--- src/rtl/gelato_fetch_warp_arbiter_if.sv ---
// gelato_fetch_warp_arbiter_if: fetch request channel from the warp arbiter to I-fetch.
// The master drives the request payload and valid. The slave (I-fetch) drives ready.
interface gelato_fetch_warp_arbiter_if #(
    parameter int ADDR_W    = 32,
    parameter int SPLIT_W   = 4,
    parameter int WARP_ID_W = 3
);
    logic                 fetch_valid;
    logic                 fetch_ready;
    logic [ADDR_W-1:0]    fetch_pc;
    logic [WARP_ID_W-1:0] fetch_warp_num;
    logic [SPLIT_W-1:0]   fetch_split_table_num;

    modport master (
        output fetch_valid,
        output fetch_pc,
        output fetch_warp_num,
        output fetch_split_table_num,
        input  fetch_ready
    );

    modport slave (
        input  fetch_valid,
        input  fetch_pc,
        input  fetch_warp_num,
        input  fetch_split_table_num,
        output fetch_ready
    );
endinterface

--- src/rtl/gelato_fetch_warp_arbiter.sv ---
// gelato_fetch_warp_arbiter: tracks active warps and their in-flight fetch counts.
// Each cycle it picks one eligible warp and issues its PC to I-fetch over a
// valid/ready channel.
// Optional feature macro: GELATO_FETCH_GTO_EN. When it is defined, the last granted
// warp keeps the grant while it stays eligible (greedy-then-round-robin). When it is
// undefined, arbitration is strict round-robin.
module gelato_fetch_warp_arbiter #(
    parameter int WARP_NUM     = 8,
    parameter int ADDR_W       = 32,
    parameter int SPLIT_W      = 4,
    parameter int MAX_INFLIGHT = 1,
    parameter int WARP_ID_W    = $clog2(WARP_NUM),
    parameter int CNT_W        = $clog2(MAX_INFLIGHT + 1)
) (
    input  logic                             clk,
    input  logic                             rst_n,
    input  logic [WARP_NUM-1:0]              pc_valid,
    input  logic [WARP_NUM-1:0][ADDR_W-1:0]  pc,
    input  logic [WARP_NUM-1:0][SPLIT_W-1:0] split_table_num,
    input  logic                             activate_valid,
    input  logic [WARP_ID_W-1:0]             activate_warp_num,
    input  logic                             deactivate_valid,
    input  logic [WARP_ID_W-1:0]             deactivate_warp_num,
    gelato_fetch_warp_arbiter_if.master      fetch,
    input  logic                             resp_valid,
    input  logic [WARP_ID_W-1:0]             resp_warp_num,
    output logic [WARP_NUM-1:0]              warp_active
);
    localparam logic [CNT_W-1:0]     CNT_MAX    = CNT_W'(MAX_INFLIGHT);
    localparam logic [WARP_ID_W:0]   WARP_NUM_X = (WARP_ID_W + 1)'(WARP_NUM);
    localparam logic [WARP_ID_W-1:0] LAST_WARP  = WARP_ID_W'(WARP_NUM - 1);

    logic [WARP_NUM-1:0]  active_q;
    logic [CNT_W-1:0]     cnt_q [WARP_NUM];
    logic [WARP_ID_W-1:0] ptr_q;

    logic                 valid_q;
    logic [ADDR_W-1:0]    pc_q;
    logic [WARP_ID_W-1:0] warp_q;
    logic [SPLIT_W-1:0]   split_q;

    logic [WARP_NUM-1:0]  eligible;
    logic [WARP_NUM-1:0]  cnt_inc;
    logic [WARP_NUM-1:0]  cnt_dec;
    logic [WARP_ID_W:0]   scan_idx;
    logic                 rr_found;
    logic [WARP_ID_W-1:0] rr_grant;
    logic                 greedy_hit;
    logic                 grant_found;
    logic [WARP_ID_W-1:0] grant;
    logic                 out_free;
    logic                 load;

    // A warp may be granted only while active, with a valid PC and a free in-flight slot.
    always_comb begin
        eligible = '0;
        for (int w = 0; w < WARP_NUM; w++) begin
            eligible[w] = active_q[w] && pc_valid[w] && (cnt_q[w] < CNT_MAX);
        end
    end

    // Round-robin scan: the first eligible warp at or after the pointer, wrapping at WARP_NUM.
    always_comb begin
        rr_found = 1'b0;
        rr_grant = '0;
        scan_idx = '0;
        for (int i = 0; i < WARP_NUM; i++) begin
            scan_idx = {1'b0, ptr_q} + (WARP_ID_W + 1)'(i);
            if (scan_idx >= WARP_NUM_X) begin
                scan_idx = scan_idx - WARP_NUM_X;
            end
            if (!rr_found && eligible[scan_idx[WARP_ID_W-1:0]]) begin
                rr_found = 1'b1;
                rr_grant = scan_idx[WARP_ID_W-1:0];
            end
        end
    end

`ifdef GELATO_FETCH_GTO_EN
    logic [WARP_ID_W-1:0] last_q;
    logic                 last_valid_q;

    // Greedy path: keep granting the previous winner while it is still eligible.
    always_comb begin
        greedy_hit = last_valid_q && eligible[last_q];
    end

    // Remember the most recently granted warp for the greedy check.
    always_ff @(posedge clk or negedge rst_n) begin
        if (!rst_n) begin
            last_q       <= '0;
            last_valid_q <= 1'b0;
        end else if (load) begin
            last_q       <= grant;
            last_valid_q <= 1'b1;
        end
    end
`else
    assign greedy_hit = 1'b0;
`endif

    // Final grant selection and the output-register load condition.
    always_comb begin
        grant       = rr_grant;
        grant_found = rr_found;
`ifdef GELATO_FETCH_GTO_EN
        if (greedy_hit) begin
            grant       = last_q;
            grant_found = 1'b1;
        end
`endif
        out_free = !valid_q || fetch.fetch_ready;
        load     = out_free && grant_found;
    end

    // Per-warp counter events. A response to an idle warp is dropped unless it pairs with a load.
    always_comb begin
        cnt_inc = '0;
        cnt_dec = '0;
        for (int w = 0; w < WARP_NUM; w++) begin
            cnt_inc[w] = load && (grant == WARP_ID_W'(w));
            cnt_dec[w] = resp_valid && (resp_warp_num == WARP_ID_W'(w));
        end
    end

    // In-flight counters. A load and a response on the same warp in one cycle cancel out.
    always_ff @(posedge clk or negedge rst_n) begin
        if (!rst_n) begin
            for (int w = 0; w < WARP_NUM; w++) begin
                cnt_q[w] <= '0;
            end
        end else begin
            for (int w = 0; w < WARP_NUM; w++) begin
                if (cnt_inc[w] && !cnt_dec[w]) begin
                    cnt_q[w] <= cnt_q[w] + CNT_W'(1);
                end else if (!cnt_inc[w] && cnt_dec[w] && (cnt_q[w] != '0)) begin
                    cnt_q[w] <= cnt_q[w] - CNT_W'(1);
                end
            end
        end
    end

    // Active flags. The later clear gives deactivate priority over activate on the same warp.
    always_ff @(posedge clk or negedge rst_n) begin
        if (!rst_n) begin
            active_q <= '0;
        end else begin
            if (activate_valid) begin
                active_q[activate_warp_num] <= 1'b1;
            end
            if (deactivate_valid) begin
                active_q[deactivate_warp_num] <= 1'b0;
            end
        end
    end

    // Round-robin pointer moves past the winner, except on a greedy re-grant.
    always_ff @(posedge clk or negedge rst_n) begin
        if (!rst_n) begin
            ptr_q <= '0;
        end else if (load && !greedy_hit) begin
            ptr_q <= (grant == LAST_WARP) ? '0 : grant + WARP_ID_W'(1);
        end
    end

    // Request register. It holds its payload until accepted and drops valid if nothing is eligible.
    always_ff @(posedge clk or negedge rst_n) begin
        if (!rst_n) begin
            valid_q <= 1'b0;
            pc_q    <= '0;
            warp_q  <= '0;
            split_q <= '0;
        end else begin
            if (out_free) begin
                valid_q <= grant_found;
            end
            if (load) begin
                pc_q    <= pc[grant];
                warp_q  <= grant;
                split_q <= split_table_num[grant];
            end
        end
    end

    assign fetch.fetch_valid           = valid_q;
    assign fetch.fetch_pc              = pc_q;
    assign fetch.fetch_warp_num        = warp_q;
    assign fetch.fetch_split_table_num = split_q;
    assign warp_active                 = active_q;

endmodule

--- src/flat_wrapper.sv ---
// flat-port wrapper written by rule: the top's interface ports become plain ports
module gelato_fetch_warp_arbiter_flat 
#(
    parameter int WARP_NUM     = 8,
    parameter int ADDR_W       = 32,
    parameter int SPLIT_W      = 4,
    parameter int MAX_INFLIGHT = 1,
    parameter int WARP_ID_W    = $clog2(WARP_NUM),
    parameter int CNT_W        = $clog2(MAX_INFLIGHT + 1)
)
  (clk, rst_n, pc_valid, pc, split_table_num, activate_valid, activate_warp_num, deactivate_valid, deactivate_warp_num, resp_valid, resp_warp_num, warp_active, fetch_fetch_valid, fetch_fetch_pc, fetch_fetch_warp_num, fetch_fetch_split_table_num, fetch_fetch_ready);
  gelato_fetch_warp_arbiter_if #(.ADDR_W(ADDR_W), .SPLIT_W(SPLIT_W), .WARP_ID_W(WARP_ID_W)) fetch_i ();
  input  logic clk;
  input  logic rst_n;
  input  logic [WARP_NUM-1:0] pc_valid;
  input  logic [WARP_NUM-1:0][ADDR_W-1:0] pc;
  input  logic [WARP_NUM-1:0][SPLIT_W-1:0] split_table_num;
  input  logic activate_valid;
  input  logic [WARP_ID_W-1:0] activate_warp_num;
  input  logic deactivate_valid;
  input  logic [WARP_ID_W-1:0] deactivate_warp_num;
  input  logic resp_valid;
  input  logic [WARP_ID_W-1:0] resp_warp_num;
  output logic [WARP_NUM-1:0] warp_active;
  output wire logic [$bits(fetch_i.fetch_valid)-1:0] fetch_fetch_valid;
  output wire logic [$bits(fetch_i.fetch_pc)-1:0] fetch_fetch_pc;
  output wire logic [$bits(fetch_i.fetch_warp_num)-1:0] fetch_fetch_warp_num;
  output wire logic [$bits(fetch_i.fetch_split_table_num)-1:0] fetch_fetch_split_table_num;
  input wire logic [$bits(fetch_i.fetch_ready)-1:0] fetch_fetch_ready;
  assign fetch_fetch_valid = fetch_i.fetch_valid;
  assign fetch_fetch_pc = fetch_i.fetch_pc;
  assign fetch_fetch_warp_num = fetch_i.fetch_warp_num;
  assign fetch_fetch_split_table_num = fetch_i.fetch_split_table_num;
  assign fetch_i.fetch_ready = fetch_fetch_ready;
  gelato_fetch_warp_arbiter #(.WARP_NUM(WARP_NUM), .ADDR_W(ADDR_W), .SPLIT_W(SPLIT_W), .MAX_INFLIGHT(MAX_INFLIGHT), .WARP_ID_W(WARP_ID_W), .CNT_W(CNT_W)) u_core (.clk(clk), .rst_n(rst_n), .pc_valid(pc_valid), .pc(pc), .split_table_num(split_table_num), .activate_valid(activate_valid), .activate_warp_num(activate_warp_num), .deactivate_valid(deactivate_valid), .deactivate_warp_num(deactivate_warp_num), .fetch(fetch_i), .resp_valid(resp_valid), .resp_warp_num(resp_warp_num), .warp_active(warp_active));
endmodule
--- config.mk ---
export PLATFORM = asap7
export DESIGN_NAME = gelato_fetch_warp_arbiter_flat
export DESIGN_NICKNAME = d
export VERILOG_FILES = /design/src/rtl/gelato_fetch_warp_arbiter_if.sv /design/src/rtl/gelato_fetch_warp_arbiter.sv /design/src/flat_wrapper.sv
export SDC_FILE = /design/constraint.sdc
export NUM_CORES = 1
export LEC_CHECK = 0
export BUFFER_PORTS_ARGS = -buffer_cell BUFx4_ASAP7_75t_R
export CAP_MARGIN = 10
export CORE_MARGIN = 2
export CORE_UTILIZATION = 34
export CORNER = BC
export CTS_BUF_LIST = BUFx4_ASAP7_75t_R BUFx8_ASAP7_75t_R
export DETAILED_ROUTE_END_ITERATION = 8
export MAX_ROUTING_LAYER = M5
export PLACE_DENSITY_LB_ADDON = 0.2
export SLEW_MARGIN = 0
export SYNTH_ARGS = -nofsm -noshare
export SYNTH_HDL_FRONTEND = slang
export SYNTH_SLANG_ARGS = --single-unit
--- constraint.sdc ---
# times in ps, capacitances in fF
create_clock -name clk -period 840 [get_ports clk]
set_clock_uncertainty 5 [all_clocks]
set_input_delay 84 -clock clk [delete_from_list [all_inputs] [get_ports clk]]
set_output_delay 84 -clock clk [all_outputs]
set_load 2 [all_outputs]
==> impl_results.md, run 1 <==
- Layout overhead on the synthesized area: 35.6%
- Register-to-Register Setup Slack: 147 ps
- I/O pin cnt: 359
- Number of library cell types mapped by synthesis: 39
- CTS Root Cell: BUFx4_ASAP7_75t_R
- Max-slew violations: 0
- Complex-gate fraction of the synthesized area: 35.0%
- Number of hold buffers added after CTS: 0
- Vias after detailed routing: 10600
- Number of setup violations in the final report: 0
- Via count of the first global-routing pass: 9750
- Endpoint with the worst hold slack: u_core.fetch.fetch_warp_num[2]
- Result of the run: complete, no violations
- Slew at the pin closest to its max-slew limit: 316 ps
- Die area: 472 um2
- H-tree depth: 3
- Max capacitance violation total: 0
- Top achievable clock speed: 1.44 GHz
- Overall track demand over capacity in global routing: 13.4%
- Synth Register Bits: 59
- Hold WC Path Type: reg -> reg
- Required time worst endpoint: 881 ps
- Clock transition at path regs: 20 ps
- Class of the most critical setup path: reg -> reg
- Die width: 21.7 um
- Drt total wl: 4200 um
- Die Height: 21.7 um
- Area share of xor/xnor cells in the synthesized design: 1.20%
- Synthesized area per cell: 0.121 um2
- Starting utilization of the core area: 34.5%
- Simple-gate area share of the yosys netlist: 33.0%
- Placed cell area: 143 um2
- Num CTS Buffers: 9
- Routed vias/inst: 7.74
- Yosys synthesis warning count: 1
- Routability congestion estimate from global placement: 0.632
- Final-report hold violation count: 0
- TritonCTS clock tree: built
- Start point of the worst min-delay path: u_core.fetch.fetch_warp_num[2]
- M3 WL post-DR: 1630 um
- Combinational family with the most area after synthesis: compound AO/OA/AOI/OAI gates
- Highest Signal Layer: M5
- Remaining max-slew budget at the tightest pin: 1.35%
- CTS sink count: 59
- WP data arrival: 734 ps
- Antenna cells: 0
- Final nets: 1542
- Post-synthesis sequential area ratio: 20.9%
- Post-route M2 wirelength: 1460 um
- Final core utilization: 46.8%
- Unrepaired setup endpoints after global routing: false
- Share of post-route cells with drive strength above 1: 64.6%
- IO Port Bufs: 358
- CTS resizes: 0
- Clock Tree Buf Depth: 2
- Synthesized cell area: 107 um2
- Tmin final: 693 ps
- Synthesized netlist cell count: 884
- Antenna-violating nets left: 0
- Period Utilization, post-route: 82.6%
- Total global routing overflow: 0
- Number of cells on the worst reg-to-reg path: 11
- DRC viols: 0
- Placeable core region: 310 um2
- First-pass GRT wire length: 6000 um
- Startpoint of the worst-slack reg-to-reg timing path: u_core.ptr_q[0]
- Hold-critical path depth: 1
- Endpoint kind of the worst setup timing path: flop
- Starting DRC count in detailed routing: 329
- Average routed wire per standard cell: 3.07 um
- Tightest hold margin: 35.8 ps
- Max Fanout on Critical Path: 85
- R2r endpoint: u_core.fetch.fetch_pc[11]
- Setup Fix Bufs, Post-CTS: 0
- Startpoint type of the worst setup path: flop
- Estimated wirelength of the detail-placed design: 3170 um
- Adder and majority gate portion of the synthesized area: 0%
- Number of fill cells in the layout: 1648
- Maximum number of pins on one net before global-route repair: 101
- Row count: 65
- Number of iterations in the first detailed-routing pass: 4
- Setup TNS: 0 ps
- Detail Route M4 WL: 623 um
- Post-route design area: 145 um2
- Clock latency on the worst-skew pair: 49 ps
[registers in the layout, summed over array words and instances, names as in the netlist]
register and flops:
u_core.cnt_q 8, u_core.warp_active 8, u_core.fetch.fetch_pc 32, u_core.fetch.fetch_valid 1, u_core.ptr_q 3, u_core.fetch.fetch_split_table_num 4
u_core.fetch.fetch_warp_num 3
[cell families (layout without fill, tap and decap cells)]
| logic type | count (synthesis) | after routing |
|---|---|---|
| XOR/XNOR | 8 | 8 |
| other | 1 | 59 |
| AO/OA/AOI/OAI | 272 | 272 |
| buffers and inverters | 164 | 458 |
| flip-flops | 59 | 59 |
| AND/OR/NAND/NOR | 380 | 380 |
[worst max-delay path by stage]
| stage | start | end | slack, ps | cells past startpoint |
|---|---|---|---|---|
| after global routing | u_core.ptr_q[0] | u_core.fetch.fetch_pc[11] | 133 | 11 |
| after floorplan | pc_valid[6] | u_core.ptr_q[2] | 479 | 12 |
| after global placement | u_core.ptr_q[0] | u_core.fetch.fetch_pc[13] | 203 | 11 |
| after CTS | u_core.ptr_q[0] | u_core.fetch.fetch_pc[11] | 212 | 11 |
| final | u_core.ptr_q[0] | u_core.fetch.fetch_pc[11] | 147 | 11 |
| after detailed placement | u_core.ptr_q[0] | u_core.fetch.fetch_pc[11] | 193 | 11 |
[layer usage]
metal | up-vias | track usage, %
M4 | 274 | 6.83
M6 | 0 | -
M1 | 3910 | -
M2 | 5545 | 20.7
M5 | 0 | 7.02
M3 | 845 | 16.8
M7 | - | -
[placed cells by master, fill, tap and decap left out, types with 2 or more instances in the layout]
| cell type | netlist | routed |
|---|---|---|
| OA221x2_ASAP7_75t_R | 36 | 36 |
| BUFx4_ASAP7_75t_R | 0 | 367 |
| TIEHIx1_ASAP7_75t_R | 1 | 59 |
| OA211x2_ASAP7_75t_R | 80 | 80 |
| XNOR2x2_ASAP7_75t_R | 6 | 6 |
| NAND3x1_ASAP7_75t_R | 3 | 3 |
| AOI21x1_ASAP7_75t_R | 3 | 3 |
| INVx5_ASAP7_75t_R | 0 | 3 |
| AO21x1_ASAP7_75t_R | 6 | 6 |
| AO32x2_ASAP7_75t_R | 1 | 2 |
| INVx1_ASAP7_75t_R | 76 | 76 |
| AO211x2_ASAP7_75t_R | 2 | 2 |
| AND3x1_ASAP7_75t_R | 9 | 9 |
| AO22x1_ASAP7_75t_R | 36 | 36 |
| OR2x2_ASAP7_75t_R | 4 | 4 |
| AND4x2_ASAP7_75t_R | 3 | 3 |
| OR4x1_ASAP7_75t_R | 45 | 45 |
| AO221x1_ASAP7_75t_R | 37 | 37 |
| OR3x1_ASAP7_75t_R | 26 | 26 |
| OA33x2_ASAP7_75t_R | 6 | 6 |
| OA21x2_ASAP7_75t_R | 44 | 44 |
| XOR2x2_ASAP7_75t_R | 2 | 2 |
| NOR2x1_ASAP7_75t_R | 7 | 7 |
| AO32x1_ASAP7_75t_R | 11 | 10 |
| DFFASRHQNx1_ASAP7_75t_R | 59 | 59 |
| NOR3x1_ASAP7_75t_R | 8 | 8 |
| AND4x1_ASAP7_75t_R | 21 | 21 |
| BUFx3_ASAP7_75t_R | 18 | 7 |
| NAND2x1_ASAP7_75t_R | 19 | 18 |
| OR5x1_ASAP7_75t_R | 3 | 3 |
| AOI22x1_ASAP7_75t_R | 8 | 8 |
| AND2x2_ASAP7_75t_R | 229 | 229 |
| INVx4_ASAP7_75t_R | 0 | 3 |
[layout make-up]
cell class | count | area (um2) | area share (%)
inverters | 77 | 3.38 | 2.33
clock buffers | 10 | 1.09 | 0.754
clock inverters | 6 | 0.569 | 0.392
flip-flops and latches | 59 | 22.4 | 15.4
well taps | 130 | 3.79 | 2.61
repair buffers | 365 | 37.1 | 25.6
multi-input cells | 660 | 74.1 | 51.1
tie cells | 59 | 2.58 | 1.78
[critical path: stages, from the launching register on]
cell	delay (ps)
DFFASRHQNx1_ASAP7_75t_R	95
INVx1_ASAP7_75t_R	71
NAND2x1_ASAP7_75t_R	36
NOR3x1_ASAP7_75t_R	19
OR4x1_ASAP7_75t_R	32
AND4x2_ASAP7_75t_R	21
AO21x1_ASAP7_75t_R	75
AO32x2_ASAP7_75t_R	100
BUFx3_ASAP7_75t_R	62
AND2x2_ASAP7_75t_R	25
OA221x2_ASAP7_75t_R	22
OR4x1_ASAP7_75t_R	26
[cells in the mapped netlist]
cell type	number	area share [%]
OR3x1_ASAP7_75t_R	26	2.1
AO21x1_ASAP7_75t_R	6	0.49
AND4x1_ASAP7_75t_R	21	2.0
AOI22x1_ASAP7_75t_R	8	1.1
XNOR2x2_ASAP7_75t_R	6	0.90
OA221x2_ASAP7_75t_R	36	7.9
AO22x1_ASAP7_75t_R	36	4.4
AND5x1_ASAP7_75t_R	1	0.11
NAND3x1_ASAP7_75t_R	3	0.45
OR3x2_ASAP7_75t_R	1	0.095
NOR3x1_ASAP7_75t_R	8	1.2
BUFx3_ASAP7_75t_R	18	1.5
AOI211x1_ASAP7_75t_R	1	0.16
OR2x2_ASAP7_75t_R	4	0.33
INVx2_ASAP7_75t_R	1	0.055
BUFx2_ASAP7_75t_R	61	4.2
AO32x2_ASAP7_75t_R	1	0.12
AO221x1_ASAP7_75t_R	37	5.0
OA21x2_ASAP7_75t_R	44	4.2
DFFASRHQNx1_ASAP7_75t_R	59	21
AND3x4_ASAP7_75t_R	1	0.19
BUFx6f_ASAP7_75t_R	5	0.68
INVx1_ASAP7_75t_R	76	3.1
TIEHIx1_ASAP7_75t_R	1	0.041
BUFx4f_ASAP7_75t_R	3	0.33
AND3x1_ASAP7_75t_R	9	0.74
OAI21x1_ASAP7_75t_R	1	0.11
OR4x1_ASAP7_75t_R	45	4.3
OA211x2_ASAP7_75t_R	80	8.7
AO211x2_ASAP7_75t_R	2	0.44
AND2x2_ASAP7_75t_R	229	19
OR5x1_ASAP7_75t_R	3	0.33
AND4x2_ASAP7_75t_R	3	0.33
NOR2x1_ASAP7_75t_R	7	0.57
AO32x1_ASAP7_75t_R	11	1.2
AOI21x1_ASAP7_75t_R	3	0.33
XOR2x2_ASAP7_75t_R	2	0.30
NAND2x1_ASAP7_75t_R	19	1.6
OA33x2_ASAP7_75t_R	6	0.82
[through the flow]
stage          std cells  setup WS, ps
2_1_floorplan        942           479
5_1_grt             1366           133
3_3_place_gp        1350           203
4_1_cts             1366           212
3_5_place_dp        1350           193
6_report            1366           147
Power of run 1 is not shown: default switching activity piles up to over one toggle a cycle in this logic, so the estimate is an artifact.
==> run 2, diff against run 1 <==
--- a/config.mk
+++ b/config.mk
@@ -5,6 +5,7 @@
 export SDC_FILE = /design/constraint.sdc
 export NUM_CORES = 1
 export LEC_CHECK = 0
+export ABC_AREA = 1
 export BUFFER_PORTS_ARGS = -buffer_cell BUFx4_ASAP7_75t_R
 export CAP_MARGIN = 10
 export CORE_MARGIN = 2
==> constraint.sdc (replaced) <==
# times in ps, capacitances in fF
create_clock -name clk -period 590 [get_ports clk]
set_clock_uncertainty 5 [all_clocks]
set_input_delay 59 -clock clk [delete_from_list [all_inputs] [get_ports clk]]
set_output_delay 59 -clock clk [all_outputs]
set_load 2 [all_outputs]
==> run 2 against run 1 <==
Critical path depth increased by 5. Via count increased by 7.7%. Synthesized cell count increased by 16%. Non-clock buffer count increased by 18. First-iteration DRC count decreased by 32%. Setup slack got worse by 84 ps. Count of clock-buffer cells in the layout unchanged. Synthesized area increased by 23%. Utilization decreased by 1.7 points. Register-to-register slack got worse by 84 ps.
==> impl_results.md, run 2 <==
- Total global routing overflow: 0
- Max Fanout on Critical Path: 26
- Antenna cells: 0
- TritonCTS clock tree: built
- Setup Fix Bufs, Post-CTS: 0
- Via count of the first global-routing pass: 10700
- Estimated wirelength of the detail-placed design: 3700 um
- Setup ws final: 62.5 ps
- Result of the run: complete, no violations
- Async set-or-reset flop fraction in the synthesized netlist: 100%
- CTS Root Cell: BUFx4_ASAP7_75t_R
- Class of the most critical setup path: reg -> reg
- Maximum number of pins on one net before global-route repair: 79
- Clock transition at path regs: 19 ps
- Starting utilization of the core area: 34.6%
- Dominant cell type by area after synthesis: NAND3x1_ASAP7_75t_R
- Area share of xor/xnor cells in the synthesized design: 0.486%
- Placeable core region: 381 um2
- Number of hold buffers added after CTS: 0
- Final-report hold violation count: 0
- R2r endpoint: u_core.cnt_q[7]
- Combinational family with the most area after synthesis: compound AO/OA/AOI/OAI gates
- Unrepaired setup endpoints after global routing: false
- Starting DRC count in detailed routing: 224
- Number of buffers and inverters on the critical path: 4
- Slew at the pin closest to its max-slew limit: 219 ps
- Register-to-Register Setup Slack: 62 ps
- Remaining max-slew budget at the tightest pin: 31.5%
- Top achievable clock speed: 1.90 GHz
- Simple-gate area share of the yosys netlist: 33.8%
- CTS resizes: 0
- Antenna-violating nets left: 0
- Die width: 23.7 um
- Average routed wire per standard cell: 3.04 um
- Die area: 562 um2
- Hold WC Path Type: in -> async
- Share of post-route cells with drive strength above 1: 31.1%
- Endpoint kind of the worst setup timing path: flop
- Startpoint of the worst-slack reg-to-reg timing path: u_core.ptr_q[1]
- First-pass GRT wire length: 6790 um
- Most frequent cells after synthesis: OAI21x1_ASAP7_75t_R (251), NAND3x1_ASAP7_75t_R (189), AOI21x1_ASAP7_75t_R (183), INVx1_ASAP7_75t_R (75), NAND2x1_ASAP7_75t_R (75)
- Num CTS Buffers: 9
- Clock latency on the worst-skew pair: 48 ps
- Adder and majority gate portion of the synthesized area: 0%
- Vias after detailed routing: 11400
- WP data arrival: 567 ps
- H-tree depth: 3
- Synth Register Bits: 59
- Largest register FFs: 32
- Number of setup violations in the final report: 0
- Max capacitance violation total: 0
- Post-synthesis sequential area ratio: 16.9%
- Synthesized netlist cell count: 1025
- Tmin final: 528 ps
- Critical Path, Cell by Cell: BUFx3 > INVx1 > AOI21x1 > OAI21x1 > NAND2x1 > NAND2x2 > NOR3x2 > NAND3x2 > NOR2x2 > NAND2x2 > AO21x2 > NOR3x2 > BUFx6f > INVx1 > OAI21x1 > AND2x2
- DRC viols: 0
- GR Util M4: 4.53%
- Number of cells on the worst reg-to-reg path: 16
- Layout overhead on the synthesized area: 30.3%
- Placement Setup Slack: 70.3 ps
- Most used cells in the layout excluding fill and tap cells: BUFx4_ASAP7_75t_R (367), OAI21x1_ASAP7_75t_R (251), NAND3x1_ASAP7_75t_R (188)
- Startpoint type of the worst setup path: flop
- Delay of the slowest cell on the worst path: 56 ps
- IO Port Bufs: 358
- CTS sink count: 59
- Synthesized cell area: 132 um2
- Overall track demand over capacity in global routing: 12.8%
- Routed vias/inst: 7.45
- Number of iterations in the first detailed-routing pass: 4
- Yosys synthesis warning count: 1
- Period Utilization, post-route: 89.4%
- M3 Track Usage GR: 16.9%
- Area share of the largest cell type after synthesis: 23.0%
- Peak-usage layer in the global routing report: M2
- Max-slew violations: 0
- Routability congestion estimate from global placement: 0.621
- Most common library cell in the layout ignoring fill and taps: BUFx4_ASAP7_75t_R
- Final nets: 1691
- Synthesized area per cell: 0.129 um2
- Cell with the most instances after synthesis: OAI21x1_ASAP7_75t_R
- Setup TNS: 0 ps
- Required time worst endpoint: 630 ps
- Ys flop type: DFFASRHQNx1_ASAP7_75t_R
- Row count: 72
- Complex-gate fraction of the synthesized area: 39.7%
- Number of library cell types mapped by synthesis: 32
- M2 demand-to-capacity share in global routing: 22.0%
- Largest delay share family, worst path: simple AND/OR/NAND/NOR gates
- Die Height: 23.7 um
- Drt total wl: 4650 um
- Top post-synthesis cells by area: NAND3x1_ASAP7_75t_R (23%), OAI21x1_ASAP7_75t_R (22%), DFFASRHQNx1_ASAP7_75t_R (17%), AOI21x1_ASAP7_75t_R (16%), NAND2x1_ASAP7_75t_R (5.0%)
- I/O pin cnt: 359
- Clock Tree Buf Depth: 2
- Slowest stage cell on the critical path: NOR3x2_ASAP7_75t_R
run 2: cell families after synthesis:
| family | after synthesis |
|---|---|
| and+or+nand+nor | 338 |
| DFF | 59 |
| buffers and inverters | 175 |
| xor gates and xnor gates | 4 |
| AOI/OAI and AO/OA | 448 |
| other | 1 |
run 2: worst register-to-register path: stages (launching register included):
cell and delay (ps):
DFFASRHQNx1_ASAP7_75t_R 56, BUFx3_ASAP7_75t_R 32, INVx1_ASAP7_75t_R 45, AOI21x1_ASAP7_75t_R 26
OAI21x1_ASAP7_75t_R 18, NAND2x1_ASAP7_75t_R 24, NAND2x2_ASAP7_75t_R 20, NOR3x2_ASAP7_75t_R 20
NAND3x2_ASAP7_75t_R 24, NOR2x2_ASAP7_75t_R 18, NAND2x2_ASAP7_75t_R 18, AO21x2_ASAP7_75t_R 55
NOR3x2_ASAP7_75t_R 58, BUFx6f_ASAP7_75t_R 40, INVx1_ASAP7_75t_R 39, OAI21x1_ASAP7_75t_R 10
AND2x2_ASAP7_75t_R 16
run 2: cell type report:
cell class | instances | area, um2
sequential | 59 | 22.4
tie | 59 | 2.58
multi-input combinational | 790 | 98.1
timing repair buffer | 383 | 39.8
clock inverter | 5 | 0.350
tap | 144 | 4.20
fill | 1992 | 209
inverter | 78 | 3.48
clock buffer | 10 | 1.09
run 2: through the flow:
stage	utilization (%)	cell area [um2]	std cells	hold WS [ps]
5_1_grt	45.1	172	1528	12.1
6_report	45.1	172	1528	10.8
4_1_cts	45.1	172	1528	16.0
3_3_place_gp	44.8	171	1513	35.9
3_5_place_dp	44.8	171	1513	36.2
2_1_floorplan	-	135	1083	34.6
run 2: how the worst max path moves through the flow:
stage,to,start,cells past startpoint
5_1_grt,u_core.cnt_q[7],u_core.ptr_q[1],16
3_5_place_dp,u_core.cnt_q[6],u_core.ptr_q[1],16
4_1_cts,u_core.cnt_q[6],u_core.ptr_q[1],16
6_report,u_core.cnt_q[7],u_core.ptr_q[1],16
3_3_place_gp,u_core.cnt_q[6],u_core.ptr_q[1],16
2_1_floorplan,u_core.fetch.fetch_pc[11],u_core.ptr_q[0],19
run 2: metal layers:
metal	vias to the layer above	wire [um]
M1	4232	-
M2	6243	1760
M3	684	1940
M4	232	535
M5	0	416
M6	0	0
M7	-	0
Power of run 2 is left out for the same reason.
==> run 3, diff against run 2 <==
--- a/config.mk
+++ b/config.mk
@@ -14,7 +14,7 @@
 export CTS_BUF_LIST = BUFx4_ASAP7_75t_R BUFx8_ASAP7_75t_R
 export DETAILED_ROUTE_END_ITERATION = 8
 export MAX_ROUTING_LAYER = M5
-export PLACE_DENSITY_LB_ADDON = 0.2
+export PLACE_DENSITY = 0.67
 export SLEW_MARGIN = 0
 export SYNTH_ARGS = -nofsm -noshare
 export SYNTH_HDL_FRONTEND = slang
==> run 3 against run 2 <==
Die area unchanged. Utilization increased by 0.42 points. Critical path depth unchanged. Setup slack improved by 8.8 ps. Maximum frequency increased by 1.7%. First-iteration DRC count decreased by 4.0%. Design area increased by 0.94%. Count of clock-buffer cells in the layout unchanged. Critical path type unchanged.
==> impl_results.md, run 3 (synthesis results as in run 2) <==
- Final nets: 1710
- Antenna-violating nets left: 0
- Max capacitance violation total: 0
- Setup Fix Bufs, Post-CTS: 0
- Die area: 562 um2
- Required time worst endpoint: 619 ps
- Placeable core region: 381 um2
- Setup ws final: 71.2 ps
- Largest register FFs: 32
- CTS sink count: 59
- Filler-free cell count of the finished design: 1548
- Placement Setup Slack: 109 ps
- Drt total wl: 4730 um
- Share of post-route cells with drive strength above 1: 32.1%
- Starting DRC count in detailed routing: 215
- Class of the most critical setup path: reg -> reg
- CTS Root Cell: BUFx4_ASAP7_75t_R
- Endpoint kind of the worst setup timing path: flop
- Most common library cell in the layout ignoring fill and taps: BUFx4_ASAP7_75t_R
- Routed vias/inst: 7.52
- Layout overhead on the synthesized area: 31.5%
- Remaining max-slew budget at the tightest pin: 33.1%
- Max-slew violations: 0
- First-pass GRT wire length: 6870 um
- CTS resizes: 0
- Number of hold buffers added after CTS: 0
- Startpoint type of the worst setup path: flop
- Number of fill cells in the layout: 1953
- Clock latency on the worst-skew pair: 50 ps
- Final-report hold violation count: 0
- Total global routing overflow: 0
- DP Cell Count: 1532
- Vias after detailed routing: 11600
- Tmin final: 519 ps
- Num CTS Buffers: 9
- Result of the run: complete, no violations
- I/O pin cnt: 359
- Estimated wirelength of the detail-placed design: 3800 um
- Slew at the pin closest to its max-slew limit: 214 ps
- Clock Tree Buf Depth: 2
- Period Utilization, post-route: 87.9%
- Top achievable clock speed: 1.93 GHz
- Routability congestion estimate from global placement: 0.662
- Clock transition at path regs: 19 ps
- DRC viols: 0
- Unrepaired setup endpoints after global routing: false
- Antenna cells: 0
- Die width: 23.7 um
- Starting utilization of the core area: 34.6%
- Number of iterations in the first detailed-routing pass: 6
- Maximum number of pins on one net before global-route repair: 60
- Number of setup violations in the final report: 0
- IO Port Bufs: 358
- Via count of the first global-routing pass: 10900
- Most used cells in the layout excluding fill and tap cells: BUFx4_ASAP7_75t_R (367), OAI21x1_ASAP7_75t_R (251), NAND3x1_ASAP7_75t_R (188)
- WP data arrival: 548 ps
- Register-to-Register Setup Slack: 71 ps
- H-tree depth: 3
- Die Height: 23.7 um
- Setup TNS: 0 ps
- Row count: 72
- Hold WC Path Type: in -> reg
- TritonCTS clock tree: built
- Overall track demand over capacity in global routing: 12.9%
- Average routed wire per standard cell: 3.06 um
- Max Fanout on Critical Path: 37
==> run 3: changes by cell type in the layout (fill, tap and decap cells not counted), sizes merged <==
| cell | change |
|---|---|
| INV | +1 |
| BUF | +19 |
==> run 3: final timing paths <==
path | startpoint | end | cells past startpoint
hold reg to reg | u_core.cnt_q[0] | u_core.cnt_q[0] | 1
hold / removal | deactivate_warp_num[0] | u_core.warp_active[7] | 2
setup / recovery | u_core.ptr_q[0] | u_core.fetch.fetch_split_table_num[3] | 16
min in group asynchronous | rst_n | u_core.warp_active[7] | 1
setup reg to reg | u_core.ptr_q[0] | u_core.fetch.fetch_split_table_num[3] | 16
max in group asynchronous | rst_n | u_core.fetch.fetch_pc[30] | 1
==> run 3: stage by stage <==
step | hold slack (ps) | cell area (um2) | utilization [%]
after global routing | 13.1 | 174 | 45.6
after floorplan | 34.6 | 135 | -
after CTS | 13.3 | 174 | 45.6
after detailed placement | 36.5 | 172 | 45.1
final | 17.2 | 174 | 45.6
after global placement | 36.4 | 172 | 45.1
==> run 3: cell type report <==
type / instances / area (um2) / area share [%]
Tap cell: 144 / 4.20 / 2.42
Multi-Input combinational cell: 790 / 98.1 / 56.5
Sequential cell: 59 / 22.4 / 12.9
Clock buffer: 10 / 1.09 / 0.630
Inverter: 78 / 3.48 / 2.01
Clock inverter: 6 / 0.481 / 0.277
Tie cell: 59 / 2.58 / 1.49
Timing Repair Buffer: 402 / 41.3 / 23.8
==> run 3: per-layer routing <==
metal	global-route usage [%]	up-vias	routed length, um
M7	-	-	0
M6	-	0	0
M5	5.21	0	422
M4	4.69	226	620
M3	17.5	860	2000
M2	21.7	6282	1690
M1	-	4269	-
==> run 3: critical path: stages, from the launching register on <==
cell and delay (ps):
DFFASRHQNx1_ASAP7_75t_R 82, INVx3_ASAP7_75t_R 44, OAI21x1_ASAP7_75t_R 27, AOI21x1_ASAP7_75t_R 21, OAI21x1_ASAP7_75t_R 14, NAND2x1_ASAP7_75t_R 30
NAND2x2_ASAP7_75t_R 16, NOR3x2_ASAP7_75t_R 20, NAND3x2_ASAP7_75t_R 16, NOR2x2_ASAP7_75t_R 18, NAND2x2_ASAP7_75t_R 14, NOR2x1_ASAP7_75t_R 18
NOR2x1_ASAP7_75t_R 24, NOR2x2_ASAP7_75t_R 16, BUFx6f_ASAP7_75t_R 21, OAI21x1_ASAP7_75t_R 26, NAND3x1_ASAP7_75t_R 18
Power of run 3 is left out for the same reason.
